### config.mk
export PLATFORM = ihp-sg13g2
export DESIGN_NAME = calc1_req_sched
export DESIGN_NICKNAME = d
export VERILOG_FILES = /design/src/rtl/calc1_pkg.sv /design/src/rtl/calc1_port_capture.sv /design/src/rtl/calc1_req_sched.sv
export SDC_FILE = /design/constraint.sdc
export NUM_CORES = 1
export LEC_CHECK = 0
export ABC_AREA = 1
export BUFFER_PORTS_ARGS = -buffer_cell sg13g2_buf_1
export CAP_MARGIN = 20
export CORE_ASPECT_RATIO = 0.5
export CORE_MARGIN = 24
export CORE_UTILIZATION = 60
export DETAILED_ROUTE_END_ITERATION = 10
export PLACE_DENSITY = 0.89
export SYNTH_ARGS = -nofsm -noshare
export SYNTH_HDL_FRONTEND = slang
export SYNTH_SLANG_ARGS = --single-unit
### constraint.sdc
create_clock -name c_clk -period 23.7 [get_ports c_clk]
set_clock_uncertainty 0.1 [all_clocks]
set_input_delay 1.185 -clock c_clk [delete_from_list [all_inputs] [get_ports c_clk]]
set_output_delay 1.185 -clock c_clk [all_outputs]
set_load 0.02 [all_outputs]
### src/rtl/calc1_pkg.sv
// calc1_pkg: shared types for the calc1 request scheduler.
//   - command / response encodings
//   - per-port capture FSM state
//   - port tag type (0..3 = requester 1..4) and captured-request struct
//   - cmd_is_valid(): commands the shared ALU can execute
package calc1_pkg;

  localparam int NUM_PORTS = 4;
  localparam int DATA_W    = 32;

  typedef logic [1:0] tag_t;

  typedef enum logic [3:0] {
    CMD_NONE = 4'd0,
    CMD_ADD  = 4'd1,
    CMD_SUB  = 4'd2,
    CMD_SHL  = 4'd5,
    CMD_SHR  = 4'd6
  } cmd_e;

  typedef enum logic [1:0] {
    RESP_NONE = 2'd0,
    RESP_OK   = 2'd1,
    RESP_ERR  = 2'd2
  } resp_e;

  typedef enum logic [1:0] {
    ST_IDLE = 2'd0,
    ST_OP2  = 2'd1,
    ST_PEND = 2'd2
  } port_state_e;

  typedef struct packed {
    logic [3:0]        cmd;
    logic [DATA_W-1:0] op1;
    logic [DATA_W-1:0] op2;
  } req_t;

  function automatic logic cmd_is_valid(input logic [3:0] cmd);
    case (cmd)
      CMD_ADD, CMD_SUB, CMD_SHL, CMD_SHR: return 1'b1;
      default:                            return 1'b0;
    endcase
  endfunction

endpackage

### src/rtl/calc1_port_capture.sv
// calc1_port_capture: per-requester command capture FSM (IDLE -> OP2 -> PEND -> IDLE).
// Ports:
//   c_clk, reset  - clock, async active-high reset
//   cmd_i, data_i - requester command / operand bus
//   blk_i         - response being driven this cycle; hold off a new command
//   issue_i       - scheduler granted this port to the ALU (only while PEND)
//   release_i     - request finished (ALU done, timeout or rejected command)
//   state_o       - current FSM state
//   issued_o      - request is in flight at the ALU
//   req_o         - captured command and operands
module calc1_port_capture
  import calc1_pkg::*;
(
  input  logic              c_clk,
  input  logic              reset,
  input  logic [3:0]        cmd_i,
  input  logic [DATA_W-1:0] data_i,
  input  logic              blk_i,
  input  logic              issue_i,
  input  logic              release_i,
  output port_state_e       state_o,
  output logic              issued_o,
  output req_t              req_o
);

  port_state_e state_q;
  logic        issued_q;
  req_t        req_q;

  always_ff @(posedge c_clk or posedge reset) begin
    if (reset) begin
      state_q  <= ST_IDLE;
      issued_q <= 1'b0;
      req_q    <= '0;
    end else begin
      case (state_q)
        ST_IDLE: begin
          if (cmd_i != '0 && !blk_i) begin
            req_q.cmd <= cmd_i;
            req_q.op1 <= data_i;
            state_q   <= ST_OP2;
          end
        end
        ST_OP2: begin
          req_q.op2 <= data_i;
          state_q   <= ST_PEND;
        end
        ST_PEND: begin
          // commands arriving here are ignored: one outstanding per port
          if (issue_i) issued_q <= 1'b1;
          if (release_i) begin
            state_q  <= ST_IDLE;
            issued_q <= 1'b0;
          end
        end
        default: state_q <= ST_IDLE;
      endcase
    end
  end

  assign state_o  = state_q;
  assign issued_o = issued_q;
  assign req_o    = req_q;

endmodule

### src/rtl/calc1_req_sched.sv
// calc1_req_sched: four requesters share one ALU, round-robin, one op in flight.
// Ports:
//   c_clk, reset                      - clock, async active-high reset
//   reqN_cmd_in / reqN_data_in        - requester N command, op1 then op2 on data
//   out_respN / out_dataN             - one-cycle response to requester N
//   alu_valid_out, alu_cmd/op1/op2/tag_out - one-cycle issue to the ALU
//   alu_done_in, alu_resp/data/tag_in - ALU completion with echoed tag
// Optional: define CALC1_SCHED_TIMEOUT_EN to abort an ALU op after
// TIMEOUT_CYCLES busy cycles with an error response.
module calc1_req_sched
  import calc1_pkg::*;
#(
  parameter int TIMEOUT_CYCLES = 64
) (
  input  logic        c_clk,
  input  logic        reset,
  input  logic [3:0]  req1_cmd_in,
  input  logic [3:0]  req2_cmd_in,
  input  logic [3:0]  req3_cmd_in,
  input  logic [3:0]  req4_cmd_in,
  input  logic [31:0] req1_data_in,
  input  logic [31:0] req2_data_in,
  input  logic [31:0] req3_data_in,
  input  logic [31:0] req4_data_in,
  output logic [1:0]  out_resp1,
  output logic [1:0]  out_resp2,
  output logic [1:0]  out_resp3,
  output logic [1:0]  out_resp4,
  output logic [31:0] out_data1,
  output logic [31:0] out_data2,
  output logic [31:0] out_data3,
  output logic [31:0] out_data4,
  output logic        alu_valid_out,
  output logic [3:0]  alu_cmd_out,
  output logic [31:0] alu_op1_out,
  output logic [31:0] alu_op2_out,
  output logic [1:0]  alu_tag_out,
  input  logic        alu_done_in,
  input  logic [1:0]  alu_resp_in,
  input  logic [31:0] alu_data_in,
  input  logic [1:0]  alu_tag_in
);

  logic [NUM_PORTS-1:0][3:0]        cmd_in;
  logic [NUM_PORTS-1:0][DATA_W-1:0] data_in;
  assign cmd_in  = {req4_cmd_in, req3_cmd_in, req2_cmd_in, req1_cmd_in};
  assign data_in = {req4_data_in, req3_data_in, req2_data_in, req1_data_in};

  port_state_e           st [NUM_PORTS];
  logic [NUM_PORTS-1:0]  issued, elig, inv_rel, done_rel, tmo_rel, release_v, issue_oh;
  req_t [NUM_PORTS-1:0]  req;

  logic                  busy_q, busy_d;
  tag_t                  ptr_q, ptr_d;
  tag_t                  btag_q, btag_d;   // tag of the op currently at the ALU
  logic                  alu_vld_q, alu_vld_d;
  req_t                  alu_req_q, alu_req_d;
  tag_t                  alu_tag_q, alu_tag_d;
  logic [NUM_PORTS-1:0][1:0]        resp_q, resp_d;
  logic [NUM_PORTS-1:0][DATA_W-1:0] data_q, data_d;
  logic [NUM_PORTS-1:0]  rblk_q, rblk_d;   // response on the wire this cycle

  tag_t                  win, idx;
  logic                  win_found, issue, done_ok, tmo_fire;

  for (genvar g = 0; g < NUM_PORTS; g++) begin : g_port
    calc1_port_capture u_cap (
      .c_clk     (c_clk),
      .reset     (reset),
      .cmd_i     (cmd_in[g]),
      .data_i    (data_in[g]),
      .blk_i     (rblk_q[g]),
      .issue_i   (issue_oh[g]),
      .release_i (release_v[g]),
      .state_o   (st[g]),
      .issued_o  (issued[g]),
      .req_o     (req[g])
    );
    assign elig[g]    = (st[g] == ST_PEND) && !issued[g] && cmd_is_valid(req[g].cmd);
    // unsupported commands never reach the ALU; they are answered directly
    assign inv_rel[g] = (st[g] == ST_PEND) && !cmd_is_valid(req[g].cmd);
  end

  // round-robin search starting at the pointer
  always_comb begin
    win       = ptr_q;
    win_found = 1'b0;
    idx       = '0;
    for (int k = 0; k < NUM_PORTS; k++) begin
      idx = ptr_q + tag_t'(k);
      if (!win_found && elig[idx]) begin
        win       = idx;
        win_found = 1'b1;
      end
    end
  end

  assign issue    = !busy_q && win_found;
  assign issue_oh = issue ? (NUM_PORTS'(1) << win) : '0;
  // a done whose tag is not the in-flight port is stale and dropped
  assign done_ok  = alu_done_in && busy_q && issued[alu_tag_in];
  assign done_rel = done_ok ? (NUM_PORTS'(1) << alu_tag_in) : '0;
  assign tmo_rel  = tmo_fire ? (NUM_PORTS'(1) << btag_q) : '0;
  assign release_v = done_rel | tmo_rel | inv_rel;

`ifdef CALC1_SCHED_TIMEOUT_EN
  localparam int CNT_W = $clog2(TIMEOUT_CYCLES + 1);
  logic [CNT_W-1:0] tmo_cnt_q;

  // counts edges since issue; fires on the TIMEOUT_CYCLES-th busy edge
  always_ff @(posedge c_clk or posedge reset) begin
    if (reset)        tmo_cnt_q <= '0;
    else if (!busy_q) tmo_cnt_q <= '0;
    else              tmo_cnt_q <= tmo_cnt_q + CNT_W'(1);
  end

  assign tmo_fire = busy_q && !done_ok && (tmo_cnt_q == CNT_W'(TIMEOUT_CYCLES - 1));
`else
  // parameter kept so both builds share one instantiation
  logic unused_tmo_cfg;
  assign unused_tmo_cfg = ^TIMEOUT_CYCLES;
  assign tmo_fire       = 1'b0;
`endif

  always_comb begin
    busy_d    = busy_q;
    ptr_d     = ptr_q;
    btag_d    = btag_q;
    alu_vld_d = 1'b0;
    alu_req_d = '0;
    alu_tag_d = '0;
    // issue needs an idle ALU and done/timeout need a busy one, so never both
    if (issue) begin
      busy_d    = 1'b1;
      ptr_d     = win + tag_t'(1);
      btag_d    = win;
      alu_vld_d = 1'b1;
      alu_req_d = req[win];
      alu_tag_d = win;
    end else if (done_ok || tmo_fire) begin
      busy_d = 1'b0;
    end
    for (int p = 0; p < NUM_PORTS; p++) begin
      resp_d[p] = RESP_NONE;
      data_d[p] = '0;
      if (done_rel[p]) begin
        resp_d[p] = alu_resp_in;
        data_d[p] = alu_data_in;
      end else if (tmo_rel[p] || inv_rel[p]) begin
        resp_d[p] = RESP_ERR;
      end
    end
    rblk_d = release_v;
  end

  always_ff @(posedge c_clk or posedge reset) begin
    if (reset) begin
      busy_q    <= 1'b0;
      ptr_q     <= '0;
      btag_q    <= '0;
      alu_vld_q <= 1'b0;
      alu_req_q <= '0;
      alu_tag_q <= '0;
      resp_q    <= '0;
      data_q    <= '0;
      rblk_q    <= '0;
    end else begin
      busy_q    <= busy_d;
      ptr_q     <= ptr_d;
      btag_q    <= btag_d;
      alu_vld_q <= alu_vld_d;
      alu_req_q <= alu_req_d;
      alu_tag_q <= alu_tag_d;
      resp_q    <= resp_d;
      data_q    <= data_d;
      rblk_q    <= rblk_d;
    end
  end

  assign alu_valid_out = alu_vld_q;
  assign alu_cmd_out   = alu_req_q.cmd;
  assign alu_op1_out   = alu_req_q.op1;
  assign alu_op2_out   = alu_req_q.op2;
  assign alu_tag_out   = alu_tag_q;
  assign out_resp1     = resp_q[0];
  assign out_resp2     = resp_q[1];
  assign out_resp3     = resp_q[2];
  assign out_resp4     = resp_q[3];
  assign out_data1     = data_q[0];
  assign out_data2     = data_q[1];
  assign out_data3     = data_q[2];
  assign out_data4     = data_q[3];

endmodule

; Word-level counts from Yosys, hierarchy flattened
; Cells that the tools add are included.
[totals]
reg_bits = 498
latch_bits = 0
ram_bits = 0
rom_bits = 0
input_bits = 183
word_cells = 210
n_memories = 0
[op_classes]
n_addsub = 4
n_mul = 0
div_mod_pow = 0
magnitude_cmp = 6
eq_ne = 32
shift = 2
mux = 62
bitwise = 1
n_reduce_logical = 67
[op_table]
columns = cell, n
row1 = $bmux 68 s2, 1
row2 = $mux 68, 2
row3 = $mux 32, 4
row4 = $mux 2, 20
row5 = $eq 4x3->1 const B, 8
row6 = $mux 1, 24
row7 = $pmux 2 s3, 4
row8 = $reduce_and 2->1, 12
row9 = $logic_and 1x1->1, 22
row10 = $lt 2x3->1 const B, 6
row11 = $eq 4x1->1 const B, 4
row12 = $eq 4x2->1 const B, 4
row13 = $logic_not 1->1, 16
row14 = $reduce_bool 4->1, 4
row15 = $reduce_or 4->1, 4
row16 = $bmux 1 s2, 5
row17 = $reduce_bool 2->1, 5
row18 = $eq 2x1->1 const B, 4
row19 = $eq 2x2->1 const B, 4
row20 = $logic_not 2->1, 4
row21 = $mux 4, 2
row22 = $ne 2x1->1 const B, 4
row23 = $ne 2x2->1 const B, 4
row24 = $shl 1x2->4 const A, 2
row25 = 3 further kinds, 5

; Depth between registers and ports, before layout
; Gate-level depths: netlist of run 1.
[logic_depth]
ltp_word = 20
ltp_mapped = 20
mapped_depth_nobuf = 17

; Hierarchy
; A second synthesis of run 1 with hierarchy kept.
[hier_totals]
cells_unflattened = 2074
area_unflattened_um2 = 40292.3
[modules_own_cells]
columns = module, n_inst, cells_each, area_each_um2
row1 = calc1_port_capture, 4, 239, 5497.6
row2 = calc1_req_sched, 1, 1118, 18301.8

; Worst setup path after synthesis of run 1
; No wires, ideal clock.
[synth_timing]
path_kind = in2reg
startpoint = input port alu_tag_in[0]
endpoint = register data_q, in the netlist out_data1[10]
setup_time_ns = 0.124
arrival_time_ns = 1.968
t_required_ns = 23.476
slack_ns = 21.508
cell_stages = 10
n_path_buf = 1
cell_sequence = inv_1 -> nand2b_1 -> o21ai_1 -> a221oi_1 -> nor2_1 -> inv_1 -> nor2_1 -> inv_1 -> buf_1 -> nor2_1
[synth_rtl]
columns = element, line
row1 = from (decl), calc1_req_sched.sv:41  ; input logic [1:0] alu_tag_in
row2 = to (signal assigned), calc1_req_sched.sv:175  ; data_q <= data_d;
row3 = to (decl), calc1_req_sched.sv:60  ; logic [NUM_PORTS-1:0][DATA_W-1:0] data_q, data_d;

==> results.md, run 1 <==
- Syn_nets: 2,369
- CTS clk-pin slew, worst paths: 20 ps
- Clk root buf: buf_16
- Worst endpoint required time: 23,730 ps
- Ys Warns: 1
- Total die area: 91,000 um2
- Max-fanout violation count: 1
- GP Congestion: 0.582
- PnR worst setup slack: 20,510 ps
- Hold crit path type: register to register
- Commonest non-fill, non-tap cell in the layout: buf_1
- Post-synth top area cell: dfrbpq_1
- Hold Vio Cnt, Final: 0
- CTS tree: done
- Antenna violations before repair: 0
- P_leak: 1410 nW
- Place WS: 20,250 ps
- Via count: 18,200
- Worst slew margin: 0.865
- WL final: 90,600 um
- Top Ports: 390
- Top cells by area, synth: dfrbpq_1, nand2_1, o21ai_1, nand3_1, nor2_1
- Die Height: 226 um
- Share of cells above drive strength 1: 0.0455
- Cells resized by post-CTS repair: 0
- Status: complete, but fails checks
- Grt total ovfl: 0
- Synth Flop Type: dfrbpq_1
- Sequential fraction of the synthesis area: 0.643
- Final non-filler cell area: 45,100 um2
- Worst VDD drop: 1.49 mV
- Worst-Margin Slew: 339 ps
- Period minus WS final: 3190 ps
- First-pass GRT wire length: 135,000 um
- CTS Buf Count: 80
- Pwr dens: 75.1 nW/um2
- DR DRC count: 0
- Antenna Cells: 0
- Mapped Area: 37,900 um2
- Port buffer count: 388
- Sum Neg Setup Slack: 0 ps
- Setup Fix Bufs, Post-CTS: 0
- Clk sinks: 497
- Gr usage total: 0.126
- GR Util Metal2: 0.356
- CP startpoint kind: input pin
- Initial Util: 0.613
- FMAX: 313 MHz
- 1st-iter DRT viols: 1,540
- Num rows: 46
- # setup viols final: 0
- Period utilization: 0.135
- Vias/cell: 6.51
- Grt Metal4 use: 0.0148
- Setup CP Type: input pin to async pin
- Placed Area: 41,300 um2
- Post-DP HPWL: 67,600 um
- Synth-to-Final Area Change: 19.0%
- Flip-flop and latch count after synthesis: 497
- DR pass1 iterations: 5
- Core Area: 61,800 um2
- Max-slew violations: 0
- Worst path arrival time: 3220 ps
- Wire per inst: 32.4 um
- RSZ-0062 raised after global routing: no
- Hold Buf Count CTS: 0
- Max Cap Violations: 0
- Tapcells: 0
- Metal3 Use GR: 0.155
- Commonest cells after routing, fill and taps aside: buf_1, nand2_1, dfrbpq_1
- Busiest layer in global routing: Metal2
- Number of global-route vias before repair: 17,400
- Layout Nets: 2,976
- Failing checks: fanout limit
- Max FO, Critical Path: 8
- Largest net degree at the start of global routing: 17
- Routed Antenna Nets: 0
- Clk Latency, worst-skew pair: 310 ps
- Crit. End Element: async pin
- Syn Inst Count: 2,186
- Chip width: 403 um
- Unique cell type count in the Yosys netlist: 25
- Syn Area/Cell: 17.3 um2
- Top cell type's share of synthesized area: 0.643
- H-tree level count: 4
- Max Root-Sink Buffers: 3
cell families after synthesis:
family / Yosys count / synth area share
simple gates: 1048 / 0.220
flops: 497 / 0.643
buf+inv: 345 / 0.0655
compound gates: 291 / 0.0700
xor+xnor: 3 / 0.00115
mux: 1 / 0.000479
other cells: 1 / 0.000192
area by class of cell:
cell class,count,area [um2]
inverters,209,1140
clock buffers,82,3720
multi-input cells,1343,11000
tie cells,1,7.26
flip-flops and latches,497,24300
repair buffers,661,4800
clock inverters,1,5.44
fillers,2369,16700
cell usage after synthesis, drive strengths merged (3+ instances only):
master	count
nor3	6
nand2b	8
buf	136
xnor2	3
inv	209
nand3	221
dfrbpq	497
a22oi	3
o21ai	280
nand4	5
nand2	517
nor2	221
nor2b	70
a21oi	7
stage by stage:
| stage | power [mW] | instances | util | hold WS, ps |
|---|---|---|---|---|
| after global routing | 3.53 | 2794 | 0.730 | 196 |
| after CTS | 3.37 | 2794 | 0.730 | 189 |
| after detailed placement | 2.58 | 2711 | 0.669 | 182 |
| final | 3.39 | 2794 | 0.730 | 189 |
| after global placement | 2.54 | 2711 | 0.669 | 178 |
| after floorplan | 2.36 | 2186 | - | 166 |
routing by layer:
layer | share of wire | up-vias | routed length (um)
Metal5 | 0.00053 | - | 48
Metal4 | 0.099 | 14 | 9010
Metal3 | 0.35 | 1140 | 31700
Metal2 | 0.55 | 8511 | 49900
Metal1 | - | 8531 | -
sequential cells by signal, summed over array words and instances (netlist names), 3 cells and up:
signal	cells
g_port.u_cap.req_o	272
g_port.u_cap.issued_o	4
out_data3	32
alu_op1_out	32
rblk_q	4
out_data2	32
alu_cmd_out	3
out_data1	32
alu_op2_out	32
g_port.u_cap.state_o	8
out_data4	32
critical path, stage by stage:
cell,delay [ps]
buf_1,50
inv_1,100
buf_1,190
buf_1,190
buf_1,200
buf_1,190
buf_1,190
buf_1,240
buf_1,220
buf_1,220
buf_1,250
path summary, 6_finish.rpt:
check                      cells after the start                         to                 startpoint  slack [ps]
setup / recovery                              11  g_port[1].u_cap.req_o[25]                      reset       20510
setup reg to reg                              22            alu_op1_out[12]  g_port[2].u_cap.req_o[65]       20690
hold / removal                                 2  g_port[3].u_cap.req_o[16]  g_port[3].u_cap.req_o[16]         190
hold reg to reg                                2  g_port[3].u_cap.req_o[16]  g_port[3].u_cap.req_o[16]         190
min in group asynchronous                      2  g_port[0].u_cap.req_o[43]                      reset        1060
max in group c_clk                            22            alu_op1_out[12]  g_port[2].u_cap.req_o[65]       20690
report_power, final:
part           switching [mW]  internal, mW  total, mW
clock network           0.252         0.503      0.755
registers               0.105          1.55       1.66
logic                   0.667         0.305      0.972
total                    1.02          2.36       3.39
(Power assumes the default switching activity.)
==> run 2, diff against run 1 <==
--- a/config.mk
+++ b/config.mk
@@ -10,9 +10,9 @@
 export CAP_MARGIN = 20
 export CORE_ASPECT_RATIO = 0.5
 export CORE_MARGIN = 24
-export CORE_UTILIZATION = 60
+export CORE_UTILIZATION = 50
 export DETAILED_ROUTE_END_ITERATION = 10
-export PLACE_DENSITY = 0.89
+export PLACE_DENSITY = 0.79
 export SYNTH_ARGS = -nofsm -noshare
 export SYNTH_HDL_FRONTEND = slang
 export SYNTH_SLANG_ARGS = --single-unit
==> constraint.sdc (replaced) <==
create_clock -name c_clk -period 2.7 [get_ports c_clk]
set_clock_uncertainty 0.1 [all_clocks]
set_input_delay 0.135 -clock c_clk [delete_from_list [all_inputs] [get_ports c_clk]]
set_output_delay 0.135 -clock c_clk [all_outputs]
set_load 0.02 [all_outputs]
==> results.md, run 2 (same netlist as run 1, synthesis figures left out) <==
- Die Height: 243 um (+7.5%)
- Pwr dens: 621 nW/um2 (+730%)
- DR DRC count: 0 (unchanged)
- Tapcells: 0 (unchanged)
- Commonest non-fill, non-tap cell in the layout: buf_1
- Worst endpoint required time: 2780 ps (-20,950 ps)
- Combinational Power Share: 0.292 (+0.005)
- Post-DP HPWL: 69,100 um (+2.2%)
- # setup viols final: 0 (unchanged)
- Hold Vio Cnt, Final: 0 (unchanged)
- Max Cap Violations: 0 (unchanged)
- Metal2 WL: 53,700 um (+7.6%)
- Wire per inst: 31.7 um (-2.3%)
- Antenna violations before repair: 0 (unchanged)
- CTS Buf Count: 80 (unchanged)
- GP Congestion: 0.580 (-0.28%)
- Num rows: 50 (+8.7%)
- CTS clk-pin slew, worst paths: 20 ps (about the same)
- Port buffer count: 388 (unchanged)
- Clk Latency, worst-skew pair: 310 ps (about the same)
- Hold Startpoint: g_port[1].u_cap.req_o[29]
- Setup CP Type: register to register
- RSZ-0062 raised after global routing: no
- Share of cells above drive strength 1: 0.0492 (+0.00371)
- Register-to-register setup slack: 230 ps (-20,460 ps)
- Clk sinks: 497 (unchanged)
- Critical R2R Launch: ptr_q[0]
- Slowest CP cell: dfrbpq_1
- Failing checks: fanout limit
- Worst slew margin: 0.826 (-0.0384)
- Hold crit path type: register to register
- Period utilization: 0.913
- Crit. End Element: register
- Hold path depth: 2 (unchanged)
- Clk root buf: buf_16
- Period minus WS final: 2470 ps
- Worst path cell trace: xnor2_1 -> inv_2 -> nand2_1 -> nand2_2 -> nor2_2 -> nand3_1 -> nand2_2 -> xnor2_1 -> buf_2 -> buf_1 -> buf_1 -> nand3_1 -> nand2_1 -> nor2_1 -> nor2b_1
- CTS tree: done
- Antenna Cells: 0 (unchanged)
- Grt total ovfl: 0 (unchanged)
- H-tree level count: 4 (unchanged)
- Internal: 21.0 mW (+790%)
- Layout Nets: 3,172 (+6.6%)
- Top Ports: 390 (unchanged)
- PnR worst setup slack: 235 ps (-20,270 ps)
- Largest net degree at the start of global routing: 17 (unchanged)
- FMAX: 406 MHz
- Chip width: 437 um (+8.4%)
- Gr usage total: 0.113 (-0.0130)
- Vias/cell: 6.15 (-5.6%)
- First-pass GRT wire length: 139,000 um (+2.7%)
- Max FO, Critical Path: 8 (unchanged)
- Via count: 18,400 (+1.0%)
- Routed Antenna Nets: 0 (unchanged)
- Total die area: 106,000 um2 (+17%)
- Sum Neg Setup Slack: 0 ps (unchanged)
- Status: complete, but fails checks
- Switching power: 8.96 mW (+780%)
- Seq pwr share: 0.486 (-0.004)
- Max-slew violations: 0 (unchanged)
- WL final: 94,700 um (+4.5%)
- 1st-iter DRT viols: 1,433 (-6.9%)
- Reg2Reg Depth: 15 (-32%)
- Synth-to-Final Area Change: 27.2%
- Cells resized by post-CTS repair: 0 (unchanged)
- P_leak: 1980 nW (+40%)
- Critical path launch point: ptr_q[0]
- DR pass1 iterations: 5 (unchanged)
- Clk pwr share: 0.222 (about the same)
- Number of global-route vias before repair: 18,000 (+3.4%)
- Metal4 Wirelength: 7230 um (-20%)
- Final Util: 0.656 (-0.0740)
- Min-Delay Endpoint: g_port[1].u_cap.req_o[29]
- Worst path arrival time: 2550 ps (-670 ps)
- Max reg flops: 272 (unchanged)
- Sw Ratio: 0.299 (-0.00306)
- Core Area: 73,500 um2 (+19%)
- CP startpoint kind: register
- FF-to-FF End: alu_op1_out[27]
- Commonest cells after routing, fill and taps aside: buf_1, nand2_1, dfrbpq_1
- Max-fanout violation count: 1 (unchanged)
- Worst VDD drop: 16.2 mV (+990%)
- Worst-Margin Slew: 436 ps (+96.2 ps)
- CP peak stage delay: 300 ps (+50 ps)
- Max Root-Sink Buffers: 3 (unchanged)
- Metal3 wire length: 33,800 um (+6.7%)
- Place WS: 372 ps (-19,880 ps)
- Initial Util: 0.516 (-0.0978)
-- run 2: cell count changes in the layout (fill, tap and decap cells not counted) --
cell           previous run  this run
dlygate4sd3_1             0       182
buf_1                   661       656
buf_2                     0        19
inv_4                     0         1
inv_1                   208       207
-- run 2: power by group through the flow --
stage | combinational (mW) | sequential [mW] | clock, mW
after floorplan | 5.87 | 14.6 | 0
after global placement | 7.95 | 14.5 | 0
after detailed placement | 8.19 | 14.6 | 0
after CTS | 8.48 | 14.5 | 6.61
after global routing | 9.62 | 14.7 | 6.91
final | 8.73 | 14.6 | 6.65
-- run 2: final cells by class --
class / instances / area (um2)
Fill cell: 3279 / 25300
Sequential cell: 497 / 24300
Multi-Input combinational cell: 1343 / 11000
Timing Repair Buffer: 857 / 7910
Clock buffer: 82 / 3720
Inverter: 209 / 1150
Tie cell: 1 / 7.26
Clock inverter: 1 / 5.44
-- run 2: stage by stage --
step	instance area [um2]	power, mW	cells	hold WS (ps)
after floorplan	37900	20.5	2186	157
after global placement	41500	22.5	2725	177
after detailed placement	41500	22.8	2725	181
after CTS	48200	29.6	2990	189
after global routing	48200	31.2	2990	200
final	48200	29.9	2990	188
-- run 2: worst max-delay path: cells and delay by family, from the launching register on --
| family | cells | cell delay [ps] |
|---|---|---|
| XOR/XNOR | 2 | 490 |
| buffers and inverters | 4 | 630 |
| flip-flops | 1 | 300 |
| AND/OR/NAND/NOR | 9 | 810 |
-- run 2: layer usage --
metal,part of all wire,up-vias,GRT usage
Metal5,0,-,0
Metal4,0.076,0,0.0135
Metal3,0.36,813,0.144
Metal2,0.57,8649,0.313
Metal1,-,8925,-
-- run 2: worst max-delay path by stage --
| stage | endpoint | slack (ps) |
|---|---|---|
| 6_report | alu_op1_out[27] | 230 |
| 5_1_grt | alu_op2_out[22] | 60 |
| 4_1_cts | alu_op1_out[27] | 350 |
| 3_5_place_dp | alu_op2_out[13] | 370 |
| 3_3_place_gp | alu_op2_out[13] | 490 |
| 2_1_floorplan | alu_cmd_out[0] | 120 |
-- run 2: what timing repair did --
action,in CTS,in global routing
hold buffers,182,0
setup buffers,0,0
hold endpoints to repair,410,0
==> run 3, diff against run 2 <==
--- a/config.mk
+++ b/config.mk
@@ -8,11 +8,13 @@
 export ABC_AREA = 1
 export BUFFER_PORTS_ARGS = -buffer_cell sg13g2_buf_1
 export CAP_MARGIN = 20
+export CELL_PAD_IN_SITES_DETAIL_PLACEMENT = 0
+export CELL_PAD_IN_SITES_GLOBAL_PLACEMENT = 1
 export CORE_ASPECT_RATIO = 0.5
 export CORE_MARGIN = 24
-export CORE_UTILIZATION = 50
+export CORE_UTILIZATION = 40
 export DETAILED_ROUTE_END_ITERATION = 10
-export PLACE_DENSITY = 0.79
+export PLACE_DENSITY = 0.78
 export SYNTH_ARGS = -nofsm -noshare
 export SYNTH_HDL_FRONTEND = slang
 export SYNTH_SLANG_ARGS = --single-unit
==> results.md, run 3 (same netlist as run 1, synthesis figures left out) <==
- Commonest non-fill, non-tap cell in the layout: buf_1
- Post-DP HPWL: 72,000 um (+4.2%)
- Largest net degree at the start of global routing: 17 (unchanged)
- Initial Util: 0.412 (-0.104)
- Period utilization: 0.914 (+0.00130)
- Hold crit path type: register to register
- DR pass1 iterations: 5 (unchanged)
- Failing checks: fanout limit
- H-tree level count: 4 (unchanged)
- Total power: 29.7 mW (-0.73%)
- CTS clk-pin slew, worst paths: 20 ps (about the same)
- CP startpoint kind: register
- Clk sinks: 497 (unchanged)
- Placed Area: 41,600 um2 (+0.18%)
- Max FO, Critical Path: 8 (unchanged)
- Die Height: 266 um (+9.5%)
- Total die area: 128,000 um2 (+21%)
- Routed Antenna Nets: 0 (unchanged)
- Gr usage total: 0.0906 (-0.0220)
- CP delay by family, top: buffers and inverters
- Worst path cell trace: xnor2_1 -> inv_2 -> nand2_1 -> nand2_2 -> nor2_2 -> nand3_1 -> nand2_2 -> xnor2_1 -> buf_4 -> buf_1 -> buf_2 -> buf_1 -> nand3_1 -> nand2_1 -> nor2_1 -> nor2b_2
- Antenna violations before repair: 0 (unchanged)
- Chip width: 483 um (+11%)
- Tapcells: 0 (unchanged)
- Number of global-route vias before repair: 17,900 (-0.72%)
- Pwr dens: 616 nW/um2 (-0.88%)
- Clk Latency, worst-skew pair: 320 ps (about the same)
- Period minus WS final: 2470 ps (+3.52 ps)
- Worst path arrival time: 2560 ps (about the same)
- Antenna Cells: 0 (unchanged)
- GP Congestion: 0.585 (+0.78%)
- Number of fill cells: 5,077 (+55%)
- Max Cap Violations: 0 (unchanged)
- Slowest CP cell: dfrbpq_1
- FMAX: 405 MHz (-0.14%)
- Worst slew margin: 0.824 (-0.00201)
- Max reg flops: 272 (unchanged)
- Clk root buf: buf_16
- Top Ports: 390 (unchanged)
- Synth-to-Final Area Change: 27.4%
- Port buffer count: 388 (unchanged)
- Grt total ovfl: 0 (unchanged)
- Final Util: 0.524 (-0.131)
- # setup viols final: 0 (unchanged)
- Via count: 17,300 (-6.2%)
- Wire per inst: 30.8 um (-2.8%)
- CP peak stage delay: 290 ps (about the same)
- Layout Nets: 3,175 (+0.095%)
- CTS Buf Count: 80 (unchanged)
- Num rows: 56 (+12%)
- Commonest cells after routing, fill and taps aside: buf_1, nand2_1, dfrbpq_1
- Hold Vio Cnt, Final: 0 (unchanged)
- Share of cells above drive strength 1: 0.0498 (+0.000619)
- Vias/cell: 5.77 (-6.2%)
- 1st-iter DRT viols: 965 (-33%)
- Buffers & Inverters on Critical Path: 5 (+1)
- Max-slew violations: 0 (unchanged)
- Status: complete, but fails checks
- Crit. End Element: register
- P_leak: 3070 nW (+55%)
- Sum Neg Setup Slack: 0 ps (unchanged)
- RSZ-0062 raised after global routing: no
- Final non-filler cell area: 48,300 um2 (+0.16%)
- First-pass GRT wire length: 135,000 um (-2.8%)
- Max-fanout violation count: 1 (unchanged)
- Core Area: 92,100 um2 (+25%)
- DR DRC count: 0 (unchanged)
- Worst-Margin Slew: 441 ps (+5.05 ps)
- Worst VDD drop: 18.7 mV (+16%)
- Setup CP Type: register to register
- CTS tree: done
- WL final: 92,100 um (-2.8%)
- Max Root-Sink Buffers: 3 (unchanged)
- Worst endpoint required time: 2790 ps (about the same)
-- run 3: area by class of cell --
cell class | count | area, um2 | share of cell area
repair buffers | 860 | 7980 | 0.165
flip-flops and latches | 497 | 24300 | 0.505
inverters | 209 | 1150 | 0.0238
tie cells | 1 | 7.26 | 0.000150
clock inverters | 1 | 5.44 | 0.000113
multi-input cells | 1343 | 11000 | 0.229
clock buffers | 82 | 3720 | 0.0771
-- run 3: through the flow --
stage | setup WS, ps | hold WS, ps | instances
after floorplan | 124 | 157 | 2186
after global placement | 323 | 177 | 2728
after detailed placement | 228 | 181 | 2728
after CTS | 202 | 189 | 2993
after global routing | 14.3 | 200 | 2993
final | 231 | 187 | 2993
-- run 3: layer usage --
layer | wire, um | vias to the layer above | GRT usage
Metal1 | - | 8920 | -
Metal2 | 54300 | 8034 | 0.249
Metal5 | 10 | - | 0
Metal4 | 2270 | 2 | 0.000860
Metal3 | 35500 | 300 | 0.127
-- run 3: report_power, final --
group	switching [mW]	total, mW	internal [mW]
clock	2.23	6.64	4.41
sequential	0.897	14.5	13.6
combinational	5.58	8.54	2.96
total	8.71	29.7	21.0
-- run 3: final timing paths --
path / start / to / slack [ps] / cells past startpoint
setup reg to reg: ptr_q[0] / alu_op2_out[12] / 230 / 16
max in group asynchronous: reset / g_port[0].u_cap.req_o[19] / 1190 / 7
setup / recovery: ptr_q[0] / alu_op2_out[12] / 230 / 16
hold / removal: g_port[0].u_cap.req_o[16] / g_port[0].u_cap.req_o[16] / 190 / 2
min in group asynchronous: reset / g_port[0].u_cap.req_o[41] / 380 / 3
hold reg to reg: g_port[0].u_cap.req_o[16] / g_port[0].u_cap.req_o[16] / 190 / 2
-- run 3: worst reg2reg max path: stages, from the launching register on --
cell and delay [ps]:
dfrbpq_1 290, xnor2_1 240, inv_2 80, nand2_1 60, nand2_2 70, nor2_2 80
nand3_1 140, nand2_2 70, xnor2_1 210, buf_4 200, buf_1 180, buf_2 180
buf_1 180, nand3_1 110, nand2_1 60, nor2_1 50, nor2b_2 50
-- run 3: what timing repair did --
action	4_1_cts	5_1_grt
resized for setup	0	1
setup buffers	0	0
setup endpoints to repair	0	3
endpoints found under the hold margin	413	0
hold buffers	182	0
